**src/rtl/disp_scan_ctrl.sv**
```systemverilog
// disp_scan_ctrl: bus-programmed scan controller for a 4-digit multiplexed seven-segment display.
// Define DISP_LZB_EN to compile in leading-zero blanking (CTRL bit1).
module disp_scan_ctrl #(
  parameter int unsigned DATA_W    = 32,
  parameter int unsigned SCAN_DIV  = 50000,
  parameter int unsigned BLANK_CYC = 16
) (
  input  logic              clk,
  input  logic              rst,
  input  logic              sel,
  input  logic              we,
  input  logic [1:0]        addr,
  input  logic [DATA_W-1:0] data_in,
  output logic [DATA_W-1:0] data_out,
  output logic [7:0]        Disp,
  output logic [3:0]        Disp_sel
);

  localparam int unsigned CNT_W = (SCAN_DIV > 2) ? $clog2(SCAN_DIV) : 1;
  localparam logic [CNT_W-1:0] BLANK_LAST = CNT_W'(BLANK_CYC - 1);
  localparam logic [CNT_W-1:0] SHOW_LAST  = CNT_W'(SCAN_DIV - BLANK_CYC - 1);

  typedef enum logic [1:0] {
    ST_IDLE  = 2'd0,
    ST_BLANK = 2'd1,
    ST_SHOW  = 2'd2
  } state_e;

  // Bus-visible registers
  logic [15:0] digits_q;
  logic [3:0]  dp_q;
  logic [3:0]  en_q;
  logic        run_q;
  logic        lzb_q;

  // Frame shadow copies
  logic [15:0] sh_digits_q;
  logic [3:0]  sh_dp_q;
  logic [3:0]  sh_en_q;

  state_e           state_q, state_d;
  logic [CNT_W-1:0] cnt_q, cnt_d;
  logic [1:0]       idx_q, idx_d;
  logic             load_c;
  logic [7:0]       disp_q, disp_d;
  logic [3:0]       sel_q, sel_d;
  logic [3:0]       nib_c;
  logic [3:0]       lz_mask_c;
  logic             wr_en_c;

  assign wr_en_c = sel & we;

  generate
    if (DATA_W > 16) begin : g_unused
      logic unused_hi;
      assign unused_hi = ^data_in[DATA_W-1:16];
    end
  endgenerate

  // Active-low a..g pattern for one hex nibble
  function automatic logic [6:0] seg7(input logic [3:0] v);
    logic [6:0] s;
    case (v)
      4'h0: s = 7'h40;
      4'h1: s = 7'h79;
      4'h2: s = 7'h24;
      4'h3: s = 7'h30;
      4'h4: s = 7'h19;
      4'h5: s = 7'h12;
      4'h6: s = 7'h02;
      4'h7: s = 7'h78;
      4'h8: s = 7'h00;
      4'h9: s = 7'h10;
      4'hA: s = 7'h08;
      4'hB: s = 7'h03;
      4'hC: s = 7'h46;
      4'hD: s = 7'h21;
      4'hE: s = 7'h06;
      default: s = 7'h0E;
    endcase
    return s;
  endfunction

  // Register file writes
  always_ff @(posedge clk) begin
    if (rst) begin
      digits_q <= 16'h0000;
      dp_q     <= 4'h0;
      en_q     <= 4'h0;
      run_q    <= 1'b0;
    end else if (wr_en_c) begin
      case (addr)
        2'd0: digits_q <= data_in[15:0];
        2'd1: dp_q     <= data_in[3:0];
        2'd2: en_q     <= data_in[3:0];
        default: run_q <= data_in[0];
      endcase
    end
  end

`ifdef DISP_LZB_EN
  always_ff @(posedge clk) begin
    if (rst) begin
      lzb_q <= 1'b0;
    end else if (wr_en_c && (addr == 2'd3)) begin
      lzb_q <= data_in[1];
    end
  end

  // A digit is blanked when it and every digit to its left are zero
  logic z3_c, z2_c, z1_c;
  assign z3_c = (sh_digits_q[15:12] == 4'h0);
  assign z2_c = (sh_digits_q[11:8] == 4'h0);
  assign z1_c = (sh_digits_q[7:4] == 4'h0);
  assign lz_mask_c = lzb_q ? {z3_c, z3_c & z2_c, z3_c & z2_c & z1_c, 1'b0} : 4'h0;
`else
  assign lzb_q     = 1'b0;
  assign lz_mask_c = 4'h0;
`endif

  always_comb begin
    data_out = '0;
    case (addr)
      2'd0: data_out = DATA_W'(digits_q);
      2'd1: data_out = DATA_W'(dp_q);
      2'd2: data_out = DATA_W'(en_q);
      default: data_out = DATA_W'({lzb_q, run_q});
    endcase
  end

  // Scan sequencing and next output values
  always_comb begin
    state_d = state_q;
    cnt_d   = cnt_q;
    idx_d   = idx_q;
    load_c  = 1'b0;
    disp_d  = 8'hFF;
    sel_d   = 4'hF;
    nib_c   = 4'h0;

    case (state_q)
      ST_IDLE: begin
        if (run_q) begin
          state_d = ST_BLANK;
          cnt_d   = '0;
          idx_d   = 2'd0;
          load_c  = 1'b1;
        end
      end
      ST_BLANK: begin
        if (cnt_q == BLANK_LAST) begin
          state_d = ST_SHOW;
          cnt_d   = '0;
        end else begin
          cnt_d = cnt_q + CNT_W'(1);
        end
      end
      ST_SHOW: begin
        if (cnt_q == SHOW_LAST) begin
          state_d = ST_BLANK;
          cnt_d   = '0;
          idx_d   = idx_q + 2'd1;
          load_c  = (idx_q == 2'd3);
        end else begin
          cnt_d = cnt_q + CNT_W'(1);
        end
      end
      default: begin
        state_d = ST_IDLE;
        cnt_d   = '0;
        idx_d   = 2'd0;
      end
    endcase

    // Clearing RUN wins over every other transition
    if (!run_q) begin
      state_d = ST_IDLE;
      cnt_d   = '0;
      idx_d   = 2'd0;
      load_c  = 1'b0;
    end

    nib_c = sh_digits_q[{idx_d, 2'b00} +: 4];
    if ((state_d == ST_SHOW) && sh_en_q[idx_d]) begin
      sel_d = ~(4'b0001 << idx_d);
      if (!lz_mask_c[idx_d]) begin
        disp_d = {~sh_dp_q[idx_d], seg7(nib_c)};
      end
    end
  end

  always_ff @(posedge clk) begin
    if (rst) begin
      state_q     <= ST_IDLE;
      cnt_q       <= '0;
      idx_q       <= 2'd0;
      sh_digits_q <= 16'h0000;
      sh_dp_q     <= 4'h0;
      sh_en_q     <= 4'h0;
      disp_q      <= 8'hFF;
      sel_q       <= 4'hF;
    end else begin
      state_q <= state_d;
      cnt_q   <= cnt_d;
      idx_q   <= idx_d;
      disp_q  <= disp_d;
      sel_q   <= sel_d;
      if (load_c) begin
        sh_digits_q <= digits_q;
        sh_dp_q     <= dp_q;
        sh_en_q     <= en_q;
      end
    end
  end

  assign Disp     = disp_q;
  assign Disp_sel = sel_q;

endmodule

```
**config.mk**
```make
export PLATFORM = ihp-sg13g2
export DESIGN_NAME = disp_scan_ctrl
export DESIGN_NICKNAME = d
export VERILOG_FILES = /design/src/rtl/disp_scan_ctrl.sv
export SDC_FILE = /design/constraint.sdc
export NUM_CORES = 1
export LEC_CHECK = 0
export ABC_AREA = 1
export BUFFER_PORTS_ARGS = -buffer_cell sg13g2_buf_2
export CAP_MARGIN = 20
export CELL_PAD_IN_SITES_DETAIL_PLACEMENT = 1
export CELL_PAD_IN_SITES_GLOBAL_PLACEMENT = 1
export CORE_UTILIZATION = 39
export DETAILED_ROUTE_END_ITERATION = 10
export HOLD_SLACK_MARGIN = 0.05
export MAX_ROUTING_LAYER = Metal4
export PLACE_DENSITY_LB_ADDON = 0.05
export SLEW_MARGIN = 20
export SYNTH_ARGS = -nofsm -noshare
export SYNTH_HDL_FRONTEND = slang
export SYNTH_SLANG_ARGS = --single-unit
```
**constraint.sdc**
```tcl
create_clock -name clk -period 1.7 [get_ports clk]
set_input_delay 0.255 -clock clk [delete_from_list [all_inputs] [get_ports clk]]
set_output_delay 0.255 -clock clk [all_outputs]
set_load 0.005 [all_outputs]
```
; Word-level counts from Yosys, hierarchy flattened
; Memories as Yosys holds them, arrays and structs flattened. A register that Yosys moved wholly into a read port is not among the register bits.
; Index checks and enable logic that the tools add are counted.
[totals]
elab_cells = 63
rom_bits = 112
ff_bits = 81
n_memories = 1
[op_classes]
addsub = 2
n_shift = 2
eq_ne = 8
n_reduce_logical = 11
mux = 20
n_lt_le_gt_ge = 1
bitwise_logic = 6
[mem_list]
columns = memory, depth, width, rd, rd_ports_with_merged_regs, write_ports, line
row1 = (name not given), 16, 7, 1, 1, 0, 63  ; case (v)
[op_table]
columns = op, n
row1 = 16-bit case mux with 3 select lines, 1
row2 = 16-bit 2-to-1 mux, 2
row3 = 16-bit case mux with 2 select lines, 1
row4 = "16-bit by 1-bit adder with 16-bit output, second input constant", 1
row5 = "16-bit == test, second input constant", 1
row6 = "16-bit by 4-bit == test with 1-bit output, second input constant", 1
row7 = 16-bit by 5-bit variable part select with 4-bit output, 1
row8 = 2-bit 2-to-1 mux, 5
row9 = "2-bit == test, second input constant", 4
row10 = 2-bit AND reduction, 4
row11 = 1-bit binary-select mux with 2-bit select, 3
row12 = 2-bit case mux with 3 select lines, 1
row13 = 3-bit OR reduction, 2
row14 = 1-bit 2-to-1 mux, 5
row15 = "2-bit by 1-bit == test with 1-bit output, second input constant", 2
row16 = 2-bit logical NOT, 2
row17 = 1-bit inverter, 4
row18 = 4-bit inverter, 1
row19 = 2-bit case mux with 2 select lines, 1
row20 = 2-bit OR reduction, 2
row21 = "1-bit by 2-bit left shift with 4-bit output, first input constant", 1
row22 = "2-bit by 3-bit < comparator with 1-bit output, second input constant", 1
row23 = "2-bit by 1-bit adder with 2-bit output, second input constant", 1
row24 = 1-bit case mux with 2 select lines, 1
row25 = 2 further kinds, 2

; Depth between registers and ports, before layout
; Gate-level depths: netlist of run 1.
[depth]
word_depth = 9
mapped_depth = 19
depth_no_buf = 19

; Worst setup path after synthesis of run 1
; No wires, ideal clock.
[synth_path]
kind = reg-to-reg
from = register cnt_q[0]
to = register disp_q[3] (netlist: Disp[3])
t_required_ns = 1.580
arrival_ns = 1.495
setup_slack_ns = 0.085
path_stages_with_launch = 17
path_cell_list = dfrbpq_1 -> nand2_2 -> nor3_2 -> nand3_1 -> nor2_2 -> nand3_1 -> nand2_2 -> nand3_1 -> buf_4 -> nor2_2 -> nand2_2 -> nand2_2 -> nor3_2 -> nor2b_2 -> nand2_1 -> nor2_1 -> nand2_1
[synth_via]
elab_chain_cells = 9
word_cells_on_any_way = 18
classes_between = eq/ne: 3 / shift: 1 / mux: 11 / bitwise: 1 / reduce/logical: 2
[synth_rtl]
columns = item, line
row1 = start: declaration, 42  ; logic [CNT_W-1:0] cnt_q, cnt_d;
row2 = start signal: assignment, 204  ; cnt_q <= cnt_d;
row3 = 16-bit == test, 159  ; if (cnt_q == SHOW_LAST) begin
row4 = 2-bit 2-to-1 mux, 159
row5 = 2-bit case mux with 2 select lines, 141  ; case (state_q)
row6 = 2-bit 2-to-1 mux, 176  ; if (!run_q) begin
row7 = 1-bit binary-select mux with 2-bit select, 184  ; if ((state_d == ST_SHOW) && sh_en_q[idx_d]) begin
row8 = 1-bit 2-to-1 mux (not written as such), 184
row9 = 1-bit logical AND, 184
row10 = 1-bit inverter (no source line), n/a
row11 = 3-bit OR reduction (no source line), n/a
row12 = end: declaration, 45  ; logic [7:0] disp_q, disp_d;
; Parallel ways exist; a longest one is shown, timed or not. The select of a mux whose other input is x is not followed.
; A chain may end at the register's enable or synchronous reset.

; Worst setup path in the final report of run 1
[layout_path]
from = register cnt_q[0]
to = register disp_q[2] (netlist: Disp[2])
; The elaborated chain is that of the path after synthesis.

==> metrics.txt, run 1 <==
Hold Slack=0.114 ns; Slew @ Worst Pin=0.311 ns; Seq/Total Area, Yosys=0.535; Hold Vio Cnt, Final=0; Synth Instances=512; min setup slack post-route=-0.140 ns; outcome=finished with violations; Routed wire per std cell=20.0 um; VDD IR max=0.00513 V; final setup fails=12; CP Launch Type=register; CTS buffer count=17; Worst path max stage delay=0.19 ns; relative slew slack=0.876; Total Wirelength=15.5 mm; fin crit period=1.84 ns; Die W=173 um; Clock Sinks=81; CP max stage cell=dfrbpq_2; hpwl dp=11.8 mm; nets=802; initial DRC count=114; drc violations=0; area leader, netlist=dfrbpq_1; Post-Place Worst Slack=-0.162 ns; H-tree Lvls=4; wire length on Metal3=6.16 mm; Syn Area/Cell=14.5 um2; # hold bufs at CTS=0; CP max FO=4; routed length on Metal4=188 um; violated checks=fanout limit, setup timing; fmax=543 MHz; Rows=36; worst-case clock buffer depth=2; Diodes inserted=0; GR Overflow Total=0; clk root buf=buf_4; commonest cells after routing, fill and taps aside=buf_1 (101), inv_1 (88), tiehi (81); first-pass GRT wire length=24.8 mm; antenna-violating nets left=0; CP Capture Type=register; max-fanout violation count=1; fin util=0.532; Port Buf Inserts=49; largest net degree at the start of global routing=17; Initial Utilization=0.397; vias in the first global route=4013; Total GRT Usage=0.0988; Leak=508 nW; chip height=173 um; kind of critical path=reg -> reg; HP Class=in -> reg; routed length on Metal2=9.18 mm; top cell family by delay on the critical path=simple AND/OR/NAND/NOR gates; initial antenna violation count=0; Power Density=408 nW/um2; Max-Cap Viols=0; CP arrival=2.07 ns; via count=3828; I/O Pins=82; synth unique cells=27; main flop type after synthesis=dfrbpq_1; GP Congestion=0.636; synth top area cells=dfrbpq_1 (53%), a21oi_1 (6.6%), o21ai_1 (6.5%); most common cell after layout, fill and taps aside=buf_1; worst path required time=1.93 ns; RSZ-0062 raised after global routing=true; CP cell instances=nand2_2 > nor3_2 > nand3_1 > nor2_2 > nand3_1 > buf_2 > nand3_1 > buf_1 > nor2_2 > nand2_1 > nand2_2 > buf_1 > nor2_2 > nand2_2 > nand2_2 > nand2_1 > nand3_1; Core Region=18700 um2; Well Taps=0; Ys Warns=1; Synth top area share=0.535; via/cell ratio=4.93; Fin Clk Skew=0.00324 ns; CTS clk-pin slew, worst paths=0.03 ns; layout cell share with drive strength beyond 1=0.201; CTS tree=done; area delta synth->final=34.0%; Die ar.=29900 um2; Bufs and invs on worst path=3; Mapped Area=7420 um2; Synth Register Bits=81; Skew-Pair Late Insertion Delay=0.35 ns; 1st-pass router iterations=4; Final Cycle Share=1.08; Final Max Tran Viols=0
-- cell usage after synthesis (3+ instances only) --
cell type,instances
nor2_2,4
nor3_1,18
nand2_1,62
nand2_2,13
nor3_2,3
nor2_1,61
nor2b_2,3
a21oi_1,54
o21ai_1,53
buf_1,34
nor2b_1,5
nor4_1,3
nand3_1,27
dfrbpq_1,81
inv_1,75
-- worst min-delay path, stage by stage --
cell	delay, ns
buf_2	0.06
o21ai_1	0.08
a21oi_1	0.03
-- sequential cells by signal, indices dropped and copies added (netlist names), 4 cells and up --
| name | cells |
|---|---|
| sh_digits_q | 16 |
| Disp | 8 |
| en_q | 4 |
| sh_en_q | 4 |
| cnt_q | 16 |
| Disp_sel | 4 |
| sh_dp_q | 4 |
| digits_q | 16 |
| dp_q | 4 |
-- power breakdown --
part / switching (W) / total [W] / internal [W]
logic: 0.000119 / 0.000180 / 0.0000607
registers: 0.0000153 / 0.00261 / 0.00259
clock network: 0.000534 / 0.00127 / 0.000738
total: 0.000668 / 0.00406 / 0.00339
-- worst paths after layout --
kind                                 from                       end  slack, ns  depth (start not counted)
hold reg to reg   sh_dp_q[2]$_SDFFE_PP0P_   sh_dp_q[2]$_SDFFE_PP0P_       0.30                          2
setup reg to reg      cnt_q[0]$_SDFF_PP0_        Disp[2]$_SDFF_PP1_      -0.14                         17
setup / recovery      cnt_q[0]$_SDFF_PP0_        Disp[2]$_SDFF_PP1_      -0.14                         17
hold / removal                 data_in[4]  digits_q[4]$_SDFFE_PP0P_       0.11                          3
-- metrics by stage --
stage	std cells	power, W	TNS (ns)	area, um2
after floorplan	607	0.00274	0	8110
after global placement	702	0.00279	-0.647	8950
after detailed placement	702	0.00280	-1.42	8950
after CTS	761	0.00409	-0.655	9740
after global routing	777	0.00420	-4.36	9940
final	777	0.00406	-1.12	9940
-- cells by family (layout without fill, tap and decap cells) --
kind of cell,count (synthesis),in the layout,share of synthesized area
xor+xnor,2,2,0.00391
simple gates,204,204,0.230
buf+inv,112,282,0.0922
flops,81,81,0.535
compound gates,111,111,0.137
other cells,2,97,0.00196
-- metal layers --
metal | vias up | global-route usage | part of all wire
Metal2 | 1683 | 0.196 | 0.59
Metal5 | - | - | 0
Metal4 | 0 | 0 | 0.012
Metal3 | 36 | 0.0999 | 0.40
Metal1 | 2109 | - | -
-- area by class of cell --
cell class | instances | area (um2)
inverter | 77 | 426
clock inverter | 15 | 81.6
fill | 1382 | 8740
timing repair buffer | 173 | 1460
sequential | 81 | 3970
tie | 97 | 704
multi-input combinational | 317 | 2910
clock buffer | 17 | 392
-- repair_timing --
| item | 4_1_cts | 5_1_grt |
|---|---|---|
| pin swaps | 22 | 26 |
| endpoints found under the setup margin | 14 | 40 |
| setup buffers | 27 | 16 |
| resized for setup | 30 | 21 |
| hold endpoints to repair | 0 | 0 |
(Power assumes the default switching activity.)
==> inputs of run 2 (changes only) <==
--- a/config.mk
+++ b/config.mk
@@ -9,12 +9,13 @@
 export BUFFER_PORTS_ARGS = -buffer_cell sg13g2_buf_2
 export CAP_MARGIN = 20
 export CELL_PAD_IN_SITES_DETAIL_PLACEMENT = 1
-export CELL_PAD_IN_SITES_GLOBAL_PLACEMENT = 1
-export CORE_UTILIZATION = 39
+export CELL_PAD_IN_SITES_GLOBAL_PLACEMENT = 2
+export CORE_UTILIZATION = 32
 export DETAILED_ROUTE_END_ITERATION = 10
 export HOLD_SLACK_MARGIN = 0.05
 export MAX_ROUTING_LAYER = Metal4
 export PLACE_DENSITY_LB_ADDON = 0.05
+export SKIP_LAST_GASP = 1
 export SLEW_MARGIN = 20
 export SYNTH_ARGS = -nofsm -noshare
 export SYNTH_HDL_FRONTEND = slang
==> metrics.txt, run 2 (synthesized netlist as in run 1, its figures left out) <==
outcome=finished with violations; violated checks=fanout limit, setup timing; commonest cells after routing, fill and taps aside=buf_1 (110), inv_1 (86), tiehi (81); VDD IR max=0.00522 V (+1.6%); kind of critical path=reg -> reg; # hold bufs at CTS=0 (unchanged); GRT Metal4 Usage=0 (unchanged); Port Buf Inserts=49 (unchanged); chip height=187 um (+8.3%); fmax=551 MHz (+1.4%); initial DRC count=128 (+12%); GR Overflow Total=0 (unchanged); worst-case clock buffer depth=2 (unchanged); worst r2r path cells=18 (+1); CTS tree=done; relative slew slack=0.879 (+0.00356); first-pass GRT wire length=25.9 mm (+4.4%); via/cell ratio=4.80 (-2.7%); Slew @ Worst Pin=0.302 ns (-0.00894 ns); CP max FO=5 (+1); Inst Count DP=711 (+1.3%); Hold EP=digits_q[8]$_SDFFE_PP0P_; RSZ-0062 raised after global routing=true; Max-Cap Viols=0 (unchanged); max-fanout violation count=1 (unchanged); Final Cycle Share=1.07 (-0.0154); biggest regs=cnt_q: 16 flops, digits_q: 16 flops, sh_digits_q: 16 flops; hold path cells=3 (unchanged); min setup slack post-route=-0.114 ns (+0.0262 ns); setup slack, reg-to-reg=-0.11 ns (+0.03 ns); Diodes inserted=0 (unchanged); I/O Pins=82 (unchanged); Well Taps=0 (unchanged); initial antenna violation count=0 (unchanged); Clock Sinks=81 (unchanged); vias in the first global route=4144 (+3.3%); Hold Vio Cnt, Final=0 (unchanged); CP arrival=2.00 ns (-0.07 ns); 1st-pass router iterations=4 (unchanged); antenna-violating nets left=0 (unchanged); Metal3 Track Usage GR=0.0963 (-0.00361); fin crit period=1.81 ns (-0.0262 ns); GP Congestion=0.625 (-1.7%); HP Class=in -> reg; largest net degree at the start of global routing=17 (unchanged); layout cell share with drive strength beyond 1=0.215 (+0.0140); Placed Area=8960 um2 (+0.20%); Rows=39 (+8.3%); CP Capture Type=register; CTS clk-pin slew, worst paths=0.03 ns (about the same); hpwl dp=12.4 mm (+5.0%); drc violations=0 (unchanged); worst reg2reg startpoint=cnt_q[0]$_SDFF_PP0_; Core Region=22400 um2 (+20%); Die ar.=35100 um2 (+17%); Total GRT Usage=0.0888 (-0.0100); Die W=187 um (+8.3%); area delta synth->final=40.7%; total power=0.00489 W (+21%); Post-Layout Inst Area=10400 um2 (+5.0%); Routed wire per std cell=20.6 um (+3.0%); Skew-Pair Late Insertion Delay=0.30 ns (-0.05 ns); post-route insts no fill=787 (+1.3%); Power Density=468 nW/um2 (+15%); CTS buffer count=17 (unchanged); Total Wirelength=16.2 mm (+4.4%); CP Launch Type=register; Fill cells=1629 (+18%); Fin Clk Skew=0.00753 ns (+0.00429 ns); nets=812 (+1.2%); most common cell after layout, fill and taps aside=buf_1; clk root buf=buf_8; Final Max Tran Viols=0 (unchanged); Initial Utilization=0.332 (-0.0654); via count=3774 (-1.4%); final setup fails=10 (-2); H-tree Lvls=4 (unchanged); GR peak layer=Metal2; Leak=726 nW (+43%); hold path start=data_in[8]; Reg-to-Reg End=Disp[6]$_SDFF_PP1_; Metal2 usage=0.168 (-0.0284); worst path required time=1.89 ns (-0.04 ns)
## run 2: how the worst max path moves through the flow
stage                         startpoint                     end  slack, ns  depth (start not counted)
floorplan            cnt_q[0]$_SDFF_PP0_      Disp[3]$_SDFF_PP1_       0.08                         16
global placement    cnt_q[11]$_SDFF_PP0_  Disp_sel[3]$_SDFF_PP1_      -0.15                         15
detailed placement   cnt_q[0]$_SDFF_PP0_  Disp_sel[3]$_SDFF_PP1_      -0.18                         14
CTS                  cnt_q[0]$_SDFF_PP0_     cnt_q[3]$_SDFF_PP0_       -0.1                         24
global route         cnt_q[0]$_SDFF_PP0_      Disp[6]$_SDFF_PP1_      -0.24                         18
finish               cnt_q[0]$_SDFF_PP0_      Disp[6]$_SDFF_PP1_      -0.11                         18
## run 2: final cells by class
type / count / area, um2 / area share
Multi-Input combinational cell: 317 / 2950 / 0.283
Timing Repair Buffer: 183 / 1550 / 0.149
Clock buffer: 17 / 749 / 0.0718
Tie cell: 97 / 704 / 0.0674
Clock inverter: 15 / 81.6 / 0.00782
Sequential cell: 81 / 3970 / 0.380
Inverter: 77 / 430 / 0.0412
## run 2: routing by layer
metal   wire length [um]  vias up
Metal4               129        0
Metal3              6820       17
Metal2              9260     1627
Metal5                 0        -
Metal1                 -     2130
## run 2: critical path, stage by stage, from the launching register on
cell and delay, ns:
dfrbpq_2 0.19, nand2_2 0.06, nor3_2 0.10, nand3_1 0.11, buf_4 0.11, nor2_2 0.07, nand3_1 0.13, buf_2 0.12
nand3_1 0.12, nor2_2 0.09, buf_2 0.10, nand2_2 0.03, nand2_2 0.06, nor2_2 0.09, buf_2 0.11, nand2_2 0.07
nor2_2 0.08, nor2_2 0.04, nand2_1 0.03
## run 2: repair_timing
| action | 4_1_cts | 5_1_grt |
|---|---|---|
| setup buffers | 43 | 9 |
| endpoints found under the setup margin | 14 | 42 |
| pin swaps | 19 | 18 |
| gates resized for setup | 29 | 40 |
## run 2: power breakdown
part / total (W) / switching, W / internal [W]
combinational: 0.000178 / 0.000119 / 0.0000593
sequential: 0.00261 / 0.0000156 / 0.00260
clock: 0.00210 / 0.000667 / 0.00143
## run 2: stage by stage
stage | TNS [ns] | setup WS, ns | hold WS [ns] | util
3_3_place_gp | -0.971 | -0.146 | 0.281 | 0.401
5_1_grt | -2.38 | -0.238 | 0.155 | 0.467
3_5_place_dp | -1.47 | -0.176 | 0.280 | 0.401
2_1_floorplan | 0 | 0.0847 | 0.258 | -
6_report | -0.663 | -0.114 | 0.167 | 0.467
4_1_cts | -0.817 | -0.0954 | 0.153 | 0.459
==> inputs of run 3 (changes only) <==
--- a/config.mk
+++ b/config.mk
@@ -15,6 +15,7 @@
 export HOLD_SLACK_MARGIN = 0.05
 export MAX_ROUTING_LAYER = Metal4
 export PLACE_DENSITY_LB_ADDON = 0.05
+export RECOVER_POWER = 100
 export SKIP_LAST_GASP = 1
 export SLEW_MARGIN = 20
 export SYNTH_ARGS = -nofsm -noshare
==> constraint.sdc (replaced) <==
create_clock -name clk -period 1.62 [get_ports clk]
set_input_delay 0.243 -clock clk [delete_from_list [all_inputs] [get_ports clk]]
set_output_delay 0.243 -clock clk [all_outputs]
set_load 0.005 [all_outputs]
==> metrics.txt, run 3 (synthesized netlist as in run 1, its figures left out) <==
outcome=finished with violations; violated checks=fanout limit, setup timing; Well Taps=0 (unchanged); Rows=39 (unchanged); GRT Metal4 Usage=0.00164 (+0.00164); via count=3704 (-1.9%); drc violations=0 (unchanged); Total Wirelength=15.4 mm (-4.7%); worst-case clock buffer depth=2 (unchanged); Fin Clk Skew=0.00437 ns (-0.00316 ns); CTS tree=done; CP arrival=2.07 ns (+0.07 ns); I/O Pins=82 (unchanged); Slew @ Worst Pin=0.276 ns (-0.0262 ns); via/cell ratio=4.79 (about the same); Bufs and invs on worst path=6 (+2); vias in the first global route=4099 (-1.1%); top cell family by delay on the critical path=simple AND/OR/NAND/NOR gates; # hold bufs at CTS=0 (unchanged); H-tree Lvls=4 (unchanged); Die W=187 um (unchanged); nets=798 (-1.7%); post-route insts no fill=773 (-1.8%); fmax=529 MHz (-4.0%); Port Buf Inserts=49 (unchanged); Max-Cap Viols=0 (unchanged); Inst Count DP=715 (+0.56%); clk root buf=buf_8; biggest regs=cnt_q: 16 flops, digits_q: 16 flops, sh_digits_q: 16 flops; initial antenna violation count=0 (unchanged); Total GRT Usage=0.0845 (-0.00431); 1st-pass router iterations=4 (unchanged); GR peak layer=Metal2; VDD IR max=0.00762 V (+46%); kind of critical path=reg -> reg; initial DRC count=139 (+8.6%); CP Capture Type=register; GP Congestion=0.625 (about the same); wire length on Metal3=6.53 mm (-4.3%); routed length on Metal2=8.74 mm (-5.6%); Hold Vio Cnt, Final=0 (unchanged); Leak=731 nW (+0.69%); min setup slack post-route=-0.270 ns (-0.156 ns); Diodes inserted=0 (unchanged); Skew-Pair Late Insertion Delay=0.30 ns (about the same); Die ar.=35100 um2 (unchanged); Placed Area=9000 um2 (+0.38%); Core Region=22400 um2 (unchanged); commonest cells after routing, fill and taps aside=buf_1 (116), inv_1 (87), tiehi (81); area delta synth->final=39.3%; CTS buffer count=17 (unchanged); antenna-violating nets left=0 (unchanged); fin util=0.462 (-0.00479); Metal3 Track Usage GR=0.0936 (-0.00271); Clock Sinks=81 (unchanged); most common cell after layout, fill and taps aside=buf_1; Post-Layout Inst Area=10300 um2 (-1.0%); setup TNS=-2.27 ns (-1.60 ns); fin crit period=1.89 ns (+0.0764 ns); CP max FO=6 (+1); chip height=187 um (unchanged); worst path required time=1.80 ns (-0.09 ns); Power Density=496 nW/um2 (+5.8%); routed length on Metal4=178 um (+38%); GR Overflow Total=0 (unchanged); CTS clk-pin slew, worst paths=0.03 ns (about the same); Metal2 usage=0.155 (-0.0124); Initial Utilization=0.332 (unchanged); hpwl dp=12.1 mm (-2.1%); Final Cycle Share=1.17 (+0.0998); Routed wire per std cell=20.0 um (-3.0%); max-fanout violation count=1 (unchanged); CP cell instances=nand2_2 > nor3_2 > nand3_1 > buf_2 > nor2_2 > nand3_1 > buf_2 > nand3_1 > buf_4 > nor2_2 > buf_8 > nand2_2 > nand2_2 > buf_1 > nor2_2 > buf_1 > nand2_2 > nand3_1 > nand2_1; layout cell share with drive strength beyond 1=0.185 (-0.0297); largest net degree at the start of global routing=17 (unchanged); CP Launch Type=register; final setup fails=12 (+2); relative slew slack=0.890 (+0.0104); HP Class=in -> reg; Worst path max stage delay=0.19 ns (about the same); first-pass GRT wire length=24.7 mm (-4.5%); RSZ-0062 raised after global routing=true; Final Max Tran Viols=0 (unchanged); CP max stage cell=dfrbpq_2
==> run 3: cell count changes in the layout (fill, tap and decap cells not counted), sizes merged <==
cell / previous run / this run
buf: 200 / 186
==> run 3: layout make-up <==
cell class	instances	area, um2
flip-flops and latches	81	3970
clock buffers	17	749
inverters	77	428
multi-input cells	317	2910
tie cells	97	704
repair buffers	169	1490
clock inverters	15	81.6
fillers	1626	12000
==> run 3: where the power goes <==
| part | switching (W) | total [W] | internal [W] |
|---|---|---|---|
| clock | 0.000686 | 0.00219 | 0.00151 |
| combinational | 0.000125 | 0.000191 | 0.0000658 |
| sequential | 0.0000162 | 0.00274 | 0.00272 |
| total | 0.000828 | 0.00512 | 0.00429 |
==> run 3: what timing repair did <==
action / CTS / global route
endpoints found under the setup margin: 18 / 42
pin swaps: 11 / 25
resized for setup: 24 / 47
gates cloned: 0 / 0
setup buffers: 12 / 16
==> run 3: worst register-to-register path, stage delays in order (launching register included) <==
cell	delay, ns
dfrbpq_2	0.19
nand2_2	0.06
nor3_2	0.10
nand3_1	0.12
buf_2	0.12
nor2_2	0.08
nand3_1	0.12
buf_2	0.11
nand3_1	0.05
buf_4	0.11
nor2_2	0.05
buf_8	0.08
nand2_2	0.03
nand2_2	0.06
buf_1	0.08
nor2_2	0.10
buf_1	0.11
nand2_2	0.07
nand3_1	0.07
nand2_1	0.06
==> run 3: stage by stage <==
step                      hold slack (ns)  total power, W  setup WS (ns)
final                               0.151         0.00512         -0.270
after global routing                0.134         0.00529         -0.427
after CTS                           0.135         0.00517         -0.207
after detailed placement            0.285         0.00294         -0.228
after global placement              0.281         0.00294         -0.219
after floorplan                     0.258         0.00288        0.00472
==> run 3: final timing paths <==
kind,start,slack [ns],endpoint,cells after the start
max,cnt_q[0]$_SDFF_PP0_,-0.27,Disp[0]$_SDFF_PP1_,19
min,data_in[15],0.15,digits_q[15]$_SDFFE_PP0P_,3
max reg2reg,cnt_q[0]$_SDFF_PP0_,-0.27,Disp[0]$_SDFF_PP1_,19
min reg2reg,sh_dp_q[0]$_SDFFE_PP0P_,0.29,sh_dp_q[0]$_SDFFE_PP0P_,2
==> run 3: routing by layer <==
layer   vias to the layer above  part of all wire
Metal4                        0             0.012
Metal3                       19              0.42
Metal1                     2102                 -
Metal5                        -                 0
Metal2                     1583              0.57
